## src/rtl/reg_write_arbiter.sv

```systemverilog
// Round-robin write arbiter for a bank of 1-bit registers.
// Grants one requester per cycle; drives registered set_p/data/gnt.
module reg_write_arbiter #(
  parameter int N_REQ  = 4,
  parameter int N_REG  = 8,
  parameter int ADDR_W = 3
) (
  input  logic                    clk,
  input  logic                    reset,
  input  logic [N_REQ-1:0]        req,
  input  logic [N_REQ*ADDR_W-1:0] req_addr,
  input  logic [N_REQ-1:0]        req_data,
  output logic [N_REQ-1:0]        gnt,
  output logic [N_REG-1:0]        set_p,
  output logic                    data,
  output logic                    addr_err,
  output logic                    busy
);

  localparam int PTR_W = (N_REQ > 1) ? $clog2(N_REQ) : 1;

  logic [PTR_W-1:0]  ptr;
  logic [PTR_W-1:0]  ptr_nx;
  logic [N_REQ-1:0]  elig;
  logic              found;
  logic [PTR_W-1:0]  win;
  logic [ADDR_W-1:0] win_addr;
  logic              win_data;
  logic              addr_ok;
  logic [N_REQ-1:0]  gnt_nx;
  logic [N_REG-1:0]  set_nx;
  logic              data_nx;
  logic              err_nx;

  assign busy = |req;

  // A requester granted last edge still holds req; mask it once.
  assign elig = req & ~gnt;

  always_comb begin
    int idx;
    found = 1'b0;
    win   = '0;
    idx   = 0;
    for (int k = 0; k < N_REQ; k++) begin
      idx = int'(ptr) + k;
      if (idx >= N_REQ) idx = idx - N_REQ;
      for (int i = 0; i < N_REQ; i++) begin
        if (!found && idx == i && elig[i]) begin
          found = 1'b1;
          win   = PTR_W'(i);
        end
      end
    end
  end

  always_comb begin
    win_addr = '0;
    win_data = 1'b0;
    for (int i = 0; i < N_REQ; i++) begin
      if (win == PTR_W'(i)) begin
        win_addr = req_addr[i*ADDR_W +: ADDR_W];
        win_data = req_data[i];
      end
    end
  end

  assign addr_ok = int'(win_addr) < N_REG;

  always_comb begin
    gnt_nx  = '0;
    set_nx  = '0;
    data_nx = 1'b0;
    err_nx  = 1'b0;
    ptr_nx  = ptr;
    if (found) begin
      for (int i = 0; i < N_REQ; i++)
        gnt_nx[i] = (win == PTR_W'(i));
      for (int j = 0; j < N_REG; j++)
        set_nx[j] = addr_ok && (win_addr == ADDR_W'(j));
      data_nx = addr_ok & win_data;
      err_nx  = ~addr_ok;
      if (win == PTR_W'(N_REQ - 1))
        ptr_nx = '0;
      else
        ptr_nx = win + 1'b1;
    end
  end

  always_ff @(posedge clk or negedge reset) begin
    if (!reset) begin
      gnt      <= '0;
      set_p    <= '0;
      data     <= 1'b0;
      addr_err <= 1'b0;
      ptr      <= '0;
    end else begin
      gnt      <= gnt_nx;
      set_p    <= set_nx;
      data     <= data_nx;
      addr_err <= err_nx;
      ptr      <= ptr_nx;
    end
  end

endmodule

```

## config.mk

```make
export PLATFORM = ihp-sg13g2
export DESIGN_NAME = reg_write_arbiter
export DESIGN_NICKNAME = d
export VERILOG_FILES = /design/src/rtl/reg_write_arbiter.sv
export SDC_FILE = /design/constraint.sdc
export NUM_CORES = 1
export LEC_CHECK = 0
export BUFFER_PORTS_ARGS = -buffer_cell sg13g2_buf_2
export CAP_MARGIN = 30
export CORE_AREA = 22 22 85 88
export DETAILED_ROUTE_END_ITERATION = 10
export DIE_AREA = 0 0 107 110
export HOLD_SLACK_MARGIN = 0.02
export PLACE_DENSITY = 0.69
export RECOVER_POWER = 100
export REMOVE_ABC_BUFFERS = 1
export SETUP_SLACK_MARGIN = 0.15
export SYNTH_ARGS = -nofsm -noshare
export SYNTH_HDL_FRONTEND = slang
export SYNTH_SLANG_ARGS = --single-unit
```

## constraint.sdc

```tcl
create_clock -name clk -period 1.2 [get_ports clk]
set_input_delay 0.06 -clock clk [delete_from_list [all_inputs] [get_ports clk]]
set_output_delay 0.06 -clock clk [all_outputs]
set_load 0.02 [all_outputs]
```

==> metrics, run 1 <==
Pwr Density 1090 nW/µm²; Netlist cell types 24; TritonCTS clock tree built; clock sinks 15; Die Width 107 µm; GPL Wtd Cong 0.544; Slew Viols, Final 0; Pleak 0.116 µW; Post-Route Skew 7.96 ps; final instance area 2260 µm²; Routed Antenna Nets 0; Max-Cap Viols 0; # IOs 37; WS Path Type flip-flop to flip-flop; DR vias/cell 5.53; Rows 17; Starting Density 37.9%; first-pass GRT wire length 6.68 mm; top sig layer Metal4; area of the mapped netlist 1530 µm²; Metal2 WL 2.06 mm; DR DRC count 0; Metal4 routed WL 168 µm; final worst slack -148 ps; CP Max Fanout 4; Worst Setup Start Kind flip-flop; max-fanout violation count 0; Avg WL per Cell 23.7 µm; final setup violation count 9; nets 205; Slowest-stage cell, CP a221oi_1; Clk network pwr share 7.9%; CP Cell Sequence nand2b_2 > o21ai_1 > a221oi_1 > a221oi_1 > buf_2 > buf_2 > a22oi_1 > nor2b_1; chip height 110 µm; CTS Hold Buffers Added 0; Max stage delay on crit path 280 ps; H-Tree Depth 2; Syn Area/Cell 15.8 µm²; via count 1006; all-layer global routing usage 5.32%; P_int 1610 µW; Final Util 55.9%; Worst Tran Pin Value 276 ps; First-pass DRT Iterations 4; CP required 1260 ps; Metal3 WL 2.09 mm; worst rel slew slack 89.0%; most instantiated cells after synthesis dfrbpq_1, inv_1, nand2_1, nor3_1, o21ai_1; diode count 0; dpl hpwl 3.41 mm; Synth Warn # 1; Synth top area share 48.0%; number of antenna violations at the first check in global routing 0; global route total overflow 0; Iteration-0 DRC Markers 51; CP bufs+invs 2; CTS Buf Count 5; Gate Count Post-Synth 97; Max VDD drop 6.66 mV; critical path arrival 1400 ps; Tap Cells 0; synth top area cells dfrbpq_1, a221oi_1, nor3_1, o21ai_1, a22oi_1; final WL 4.32 mm; switching power 845 µW; worst skew pair latency 180 ps; Critical Path End Type flip-flop; delay-heaviest family, CP compound AO/OA/AOI/OAI gates; failing checks setup timing; Tmin final 1350 ps; Clock Tree Root buf_2; vias in the first global route 1063; Final Hold Viols 0; synthesis-stage register bit count 15; share of cells above drive strength 1 29.7%; top-count cell post-synth dfrbpq_1; Primary FF master, synth dfrbpq_1; sequential share of the synthesized area 48.0%; die area 11800 µm²; fillers 259; register share of total power 43.4%; Port Buffers 35; unrepaired setup endpoints after global routing true; largest net degree at the start of global routing 9; Hold WC Path Type primary input to flip-flop; period utilization 112%; cell taking the most area after synthesis dfrbpq_1; Sw Ratio 34.4%; Area after DPL 2010 µm²; Setup WS pre-CTS -191 ps; f_max 0.742 GHz; Core Box Area 4040 µm²; Worst-path clk slew 50 ps; clock tree buffer depth 2; P&R area growth vs syn 47.5%; Gate power share 48.8%; status finished with violations
-- cell type report --
class / instances / area (µm²) / area share (%)
Multi-Input combinational cell: 69 / 751 / 33.3
Sequential cell: 15 / 742 / 32.9
Timing Repair Buffer: 82 / 659 / 29.2
Inverter: 9 / 49.0 / 2.17
Clock buffer: 5 / 45.4 / 2.01
Tie cell: 1 / 7.26 / 0.321
Clock inverter: 1 / 5.44 / 0.241
-- per-stage QoR --
step	total power, µW	instances	TNS, ps	hold slack (ps)
finish	2460	182	-1020	63.6
global route	2610	182	-1540	55.2
CTS	2420	176	-434	50.6
detailed placement	2090	158	-1090	238
global placement	2050	158	-562	232
floorplan	1620	94	-429	157
-- path summary, 6_finish.rpt --
| kind | slack, ps | cells past startpoint | startpoint | endpoint |
|---|---|---|---|---|
| setup / recovery | -150 | 8 | gnt[2] | set_p[3] |
| hold / removal | 60 | 3 | req_data[0] | data |
| setup reg to reg | -150 | 8 | gnt[2] | set_p[3] |
| hold reg to reg | 420 | 2 | ptr[0] | ptr[1] |
| max in group asynchronous | 690 | 2 | reset | data |
| min in group asynchronous | 220 | 1 | reset | ptr[0] |
-- metal layers --
metal,up-vias,global-route usage (%)
Metal1,524,-
Metal2,452,12.7
Metal3,30,8.66
Metal4,0,0.327
Metal5,-,0
-- worst reg2reg max path, stage by stage, from the launching register on --
cell,delay [ps]
dfrbpq_2,200
nand2b_2,110
o21ai_1,70
a221oi_1,280
a221oi_1,150
buf_2,120
buf_2,80
a22oi_1,100
nor2b_1,120
-- cells in the final DEF (no fill, tap or decap) --
cell type	instances
tielo	1
a21o_1	3
a21oi_1	5
dfrbpq_1	11
nor3_1	2
nor2_1	4
nor4_1	1
o21ai_1	6
nor2b_2	1
nor4_2	1
nand3b_1	2
buf_4	1
nand2b_1	3
a221oi_1	5
and3_1	1
nand2b_2	3
nand2_2	2
dfrbpq_2	4
nand2_1	5
or2_1	3
or4_1	1
buf_1	50
nor3_2	5
a22oi_1	5
nand3_1	3
and2_2	1
buf_2	36
nor2b_1	4
inv_1	10
nand4_1	1
and2_1	2
-- sequential cells by signal, summed over array words and instances, names as in the netlist --
| name | flops |
|---|---|
| gnt | 4 |
| data | 1 |
| set_p | 8 |
| ptr | 2 |
-- logic make-up (layout without fill, tap and decap cells) --
group,after synthesis,count (layout),share of synthesized area (%)
DFF,15,15,48.0
and+or+nand+nor,45,45,27.5
other,1,1,0.474
buffers and inverters,12,97,6.75
AOI/OAI and AO/OA,24,24,17.3
-- power groups by stage --
stage | Combinational [µW] | Sequential, µW | Clock [µW]
3_3_place_gp | 992 | 1060 | 0
3_5_place_dp | 1020 | 1070 | 0
4_1_cts | 1160 | 1060 | 200
6_report | 1200 | 1070 | 194
5_1_grt | 1310 | 1080 | 218
2_1_floorplan | 463 | 1160 | 0
-- repair_timing --
| item | 4_1_cts | 5_1_grt |
|---|---|---|
| endpoints found under the setup margin | 9 | 11 |
| pin swaps | 19 | 7 |
| resized for setup | 11 | 9 |
| gates cloned | 0 | 0 |
| setup buffers | 12 | 6 |
No activity file was read; power rests on OpenSTA's default activity.
==> run 2, diff against run 1 <==
--- a/config.mk
+++ b/config.mk
@@ -7,9 +7,9 @@
 export LEC_CHECK = 0
 export BUFFER_PORTS_ARGS = -buffer_cell sg13g2_buf_2
 export CAP_MARGIN = 30
-export CORE_AREA = 22 22 85 88
+export CORE_AREA = 18 18 81 84
 export DETAILED_ROUTE_END_ITERATION = 10
-export DIE_AREA = 0 0 107 110
+export DIE_AREA = 0 0 99 102
 export HOLD_SLACK_MARGIN = 0.02
 export PLACE_DENSITY = 0.69
 export RECOVER_POWER = 100
==> run 2 against run 1 <==
  * The run still ends with setup timing unresolved
  * Non-clock buffer count is 1 lower
  * Final cell count is 0.55% lower
  * Maximum frequency is 3.4% higher
  * Worst setup slack better by 44 ps
  * Sequential power hardly changed
  * Combinational power hardly changed
  * Clock power hardly changed
  * First-iteration DRC count is 49% higher
  * Clock-buffer cell count stayed put
  * Critical endpoint is now ptr[0]
  * Highest routed layer unchanged
==> metrics, run 2 (same netlist as run 1, synthesis figures left out) <==
diode count 0 (unchanged); Metal4 routed WL 99 µm (-41%); share of cells above drive strength 1 30.9% (+1.3 points); Slowest-stage cell, CP dfrbpq_2; dpl hpwl 3.01 mm (-12%); Pwr Density 1080 nW/µm² (-0.60%); CP required 1270 ps (about the same); Clock Tree Root buf_2; Worst-path clk slew 50 ps (about the same); max FFs per register 8 (unchanged); worst rel slew slack 89.3% (+0.32 points); clock sinks 15 (unchanged); Metal3 WL 1.70 mm (-19%); f_max 0.767 GHz (+3.4%); Max-Cap Viols 0 (unchanged); Post-Route Skew 8.40 ps (+0.441 ps); delay-heaviest family, CP buffers and inverters; first-pass GRT wire length 5.92 mm (-11%); Area after DPL 1970 µm² (-2.3%); die area 10100 µm² (-14%); H-Tree Depth 2 (unchanged); final setup TNS -524 ps (+496 ps); Worst Tran Pin Value 268 ps (-8.11 ps); CP bufs+invs 8 (+6); final WL 4.07 mm (-5.7%); Avg WL per Cell 22.5 µm (-5.2%); Setup WS pre-CTS -66.9 ps (+124 ps); CP Cell Sequence nand3b_1 > buf_1 > buf_2 > buf_1 > buf_1 > buf_1 > buf_1 > buf_1 > buf_2 > o21ai_1 > nand2_1 > o21ai_1 > a21o_1; Routed Antenna Nets 0 (unchanged); Die Width 99 µm (-7.5%); final worst slack -104 ps (+44.1 ps); clock tree buffer depth 2 (unchanged); Final Hold Viols 0 (unchanged); Slew Viols, Final 0 (unchanged); fillers 246 (-5.0%); Hold WC Path Type primary input to flip-flop; Pleak 0.117 µW (+0.68%); TritonCTS clock tree built; WS Path Type flip-flop to flip-flop; Rows 17 (unchanged); Max VDD drop 5.49 mV (-18%); Port Buffers 35 (unchanged); final instance area 2270 µm² (+0.40%); vias in the first global route 931 (-12%); nets 204 (-0.49%); cell mode on critical path buf_1; Largest regs set_p: 8 flops, gnt: 4 flops, ptr: 2 flops; max-fanout violation count 0 (unchanged); P&R area growth vs syn 48.1%; commonest non-fill, non-tap cell in the layout buf_1; unrepaired setup endpoints after global routing true; Critical Path End Type flip-flop; # IOs 37 (unchanged); GPL Wtd Cong 0.538 (-1.0%); Iteration-0 DRC Markers 76 (+49%); worst skew pair latency 180 ps (about the same); Hold Slack 60.1 ps (-3.46 ps); all-layer global routing usage 5.44% (+0.12 points); CTS Buf Count 5 (unchanged); Max stage delay on crit path 220 ps (-60 ps); final setup violation count 9 (unchanged); via count 1007 (+0.099%); period utilization 109% (-3.7 points); Worst Setup Start Kind flip-flop; Tmin final 1300 ps (-44.1 ps); Starting Density 38.2% (+0.29 points); CTS Hold Buffers Added 0 (unchanged); CP Max Fanout 4 (unchanged); Core Box Area 4010 µm² (-0.76%); DR DRC count 0 (unchanged); failing checks setup timing; DR vias/cell 5.56 (+0.65%); chip height 102 µm (-7.3%); number of antenna violations at the first check in global routing 0 (unchanged); Metal2 WL 2.27 mm (+10%); critical path arrival 1370 ps (-30 ps); First-pass DRT Iterations 4 (unchanged); largest net degree at the start of global routing 9 (unchanged); global route total overflow 0 (unchanged); Final Util 56.6% (+0.66 points); commonest non-fill, non-tap cells in the layout buf_1, buf_2, dfrbpq_1, inv_1, o21ai_1; status finished with violations; Tap Cells 0 (unchanged); Top reg by flops set_p
-- run 2: final timing paths --
kind,startpoint,end,slack [ps],depth (start not counted)
worst max-delay path,ptr[1],ptr[0],-100,13
worst min-delay path,req_data[0],data,60,3
worst min register to register,ptr[0],gnt[0],460,3
worst max register to register,ptr[1],ptr[0],-100,13
min in group asynchronous,reset,set_p[0],210,1
max in group asynchronous,reset,gnt[3],690,2
-- run 2: where the power goes --
group          switching (µW)  internal (µW)
clock network             111           84.8
logic                     660            550
registers                62.9            983
-- run 2: stage by stage --
step	power, µW	instances
5_1_grt	2610	181
3_5_place_dp	2030	152
6_report	2450	181
4_1_cts	2320	169
2_1_floorplan	1620	94
3_3_place_gp	2010	152
-- run 2: what timing repair did --
action                     in CTS  in global routing
resized for setup              10                 16
setup endpoints to repair       9                 11
setup buffers                  11                 12
pin swaps                      12                 14
-- run 2: final cells by class --
cell class / count / area, µm² / share of cell area [%]
sequential: 15 / 738 / 32.6
multi-input combinational: 69 / 760 / 33.5
clock buffer: 5 / 45.4 / 2.00
clock inverter: 1 / 5.44 / 0.240
timing repair buffer: 81 / 662 / 29.2
inverter: 9 / 49.0 / 2.16
tie: 1 / 7.26 / 0.320
-- run 2: worst reg2reg max path: stages (launching register included) --
cell,delay (ps)
dfrbpq_2,220
nand3b_1,150
buf_1,100
buf_2,70
buf_1,60
buf_1,70
buf_1,70
buf_1,70
buf_1,70
buf_2,80
o21ai_1,40
nand2_1,70
o21ai_1,50
a21o_1,80
-- run 2: metal layers --
metal | global-route usage (%) | part of all wire, % | vias up
Metal5 | 0 | 0 | -
Metal3 | 7.92 | 42 | 18
Metal4 | 0 | 2.4 | 0
Metal1 | - | - | 521
Metal2 | 14.5 | 56 | 468
==> run 3, diff against run 2 <==
--- a/config.mk
+++ b/config.mk
@@ -7,11 +7,10 @@
 export LEC_CHECK = 0
 export BUFFER_PORTS_ARGS = -buffer_cell sg13g2_buf_2
 export CAP_MARGIN = 30
-export CORE_AREA = 18 18 81 84
+export CORE_MARGIN = 17
+export CORE_UTILIZATION = 30
 export DETAILED_ROUTE_END_ITERATION = 10
-export DIE_AREA = 0 0 99 102
 export HOLD_SLACK_MARGIN = 0.02
-export PLACE_DENSITY = 0.69
 export RECOVER_POWER = 100
 export REMOVE_ABC_BUFFERS = 1
 export SETUP_SLACK_MARGIN = 0.15
==> run 3 against run 2 <==
  * Combinational power about the same
  * Clock-buffer cell count stayed put
  * The run still ends with setup timing unresolved
  * Power rose by 2.6%
  * Worst setup slack worse by 4.7 ps
  * Critical path depth down 4
  * Flip-flop and latch count stayed put
  * Worst hold slack better by 1.7 ps
  * Global-route usage shrank 0.39 points
  * Design area shrank 0.96%
  * Register-to-register slack about the same
  * Sequential power about the same
==> metrics, run 3 (same netlist as run 1, synthesis figures left out) <==
CTS Buf Count 5 (unchanged); number of antenna violations at the first check in global routing 0 (unchanged); unrepaired setup endpoints after global routing true; Die Width 105 µm (+6.5%); Top reg by flops set_p; Worst Setup Start Kind flip-flop; GPL Wtd Cong 0.565 (+5.0%); Avg WL per Cell 22.0 µm (-2.0%); Final Hold Viols 0 (unchanged); Max VDD drop 5.56 mV (+1.2%); Final Util 46.5% (-10 points); failing checks setup timing; chip height 105 µm (+3.4%); dpl hpwl 3.10 mm (+3.0%); first-pass GRT wire length 6.06 mm (+2.4%); CP Max Fanout 4 (unchanged); final worst slack -108 ps (-4.75 ps); final setup violation count 8 (-1); Largest regs set_p: 8 flops, gnt: 4 flops, ptr: 2 flops; commonest non-fill, non-tap cell in the layout buf_1; Worst-path clk slew 40 ps (about the same); WS Path Type flip-flop to flip-flop; Tap Cells 0 (unchanged); Routed Antenna Nets 0 (unchanged); Port Buffers 35 (unchanged); CP required 1240 ps (-30 ps); # IOs 37 (unchanged); CTS Hold Buffers Added 0 (unchanged); global route total overflow 0 (unchanged); clock sinks 15 (unchanged); share of cells above drive strength 1 34.1% (+3.2 points); Worst Tran Pin Value 239 ps (-28.8 ps); commonest non-fill, non-tap cells in the layout buf_1, buf_2, dfrbpq_1, inv_1, o21ai_1; vias in the first global route 981 (+5.4%); worst skew pair latency 180 ps (about the same); TritonCTS clock tree built; Starting Density 31.7% (-6.5 points); Hold WC Path Type primary input to flip-flop; Clock Tree Root buf_4; critical path arrival 1350 ps (-20 ps); First-pass DRT Iterations 4 (unchanged); Rows 18 (+1); DR DRC count 0 (unchanged); Slew Viols, Final 0 (unchanged); Pwr Density 1120 nW/µm² (+3.6%); largest net degree at the start of global routing 9 (unchanged); status finished with violations; Iteration-0 DRC Markers 86 (+13%); final instance area 2250 µm² (-0.96%); via count 955 (-5.2%); all-layer global routing usage 5.06% (-0.39 points); max-fanout violation count 0 (unchanged); Core Box Area 4830 µm² (+21%); f_max 0.764 GHz (-0.36%); Max-Cap Viols 0 (unchanged); Area after DPL 2000 µm² (+1.9%); diode count 0 (unchanged); DR vias/cell 5.52 (-0.78%); P&R area growth vs syn 46.7%; Tmin final 1310 ps (+4.75 ps); nets 196 (-3.9%); Post-Route Skew 6.67 ps (-1.72 ps); period utilization 109% (+0.40 points); clock tree buffer depth 2 (unchanged); die area 11100 µm² (+10%); Pleak 0.174 µW (+49%); Critical Path End Type flip-flop; worst rel slew slack 90.5% (+1.1 points); H-Tree Depth 2 (unchanged); final WL 3.81 mm (-6.4%); max FFs per register 8 (unchanged)
==> run 3: final cells by class <==
class,instances,area (µm²)
Multi-Input combinational cell,69,749
Sequential cell,15,742
Tie cell,1,7.26
Timing Repair Buffer,73,617
Clock inverter,1,5.44
Inverter,9,52.6
Clock buffer,5,72.6
Fill cell,297,2590
==> run 3: per-layer routing <==
metal	part of all wire, %	global-route usage [%]	wire, µm
Metal2	52	13.4	1980
Metal4	4.5	0	170
Metal5	0	0	0
Metal3	44	7.58	1660
==> run 3: repair_timing <==
item                                    in CTS  in global routing
gates resized for setup                      7                 22
setup buffers                                6                  4
pin swaps                                   18                 10
endpoints found under the setup margin       9                 11
==> run 3: power by group <==
group	switching, µW	total [µW]	internal (µW)
logic	637	1190	557
clock network	111	266	155
registers	64.0	1060	991
==> run 3: final timing paths <==
path                        startpoint       end  slack (ps)  depth (start not counted)
max reg2reg                     ptr[1]  set_p[0]        -110                          9
max                             ptr[1]  set_p[0]        -110                          9
min in group asynchronous        reset    ptr[0]         230                          1
min                        req_data[0]      data          60                          3
min reg2reg                     ptr[1]    ptr[0]         470                          3
max in group asynchronous        reset  set_p[3]         700                          2
==> run 3: through the flow <==
step	hold WS [ps]	setup slack (ps)	total power, µW	cells	TNS, ps
after floorplan	157	-71.0	1620	94	-429
after global placement	240	-74.4	2040	157	-542
after detailed placement	243	-123	2060	157	-741
after CTS	60.5	-69.2	2390	169	-436
after global routing	72.6	-167	2690	173	-1120
final	61.8	-108	2520	173	-586
==> run 3: critical path: stages, from the launching register on <==
cell and delay [ps]:
dfrbpq_2 210, nand3b_1 170, nor2_1 100, o21ai_1 120
buf_2 110, buf_2 80, nand2_1 40, nand4_1 120
buf_2 130, nor3_1 100
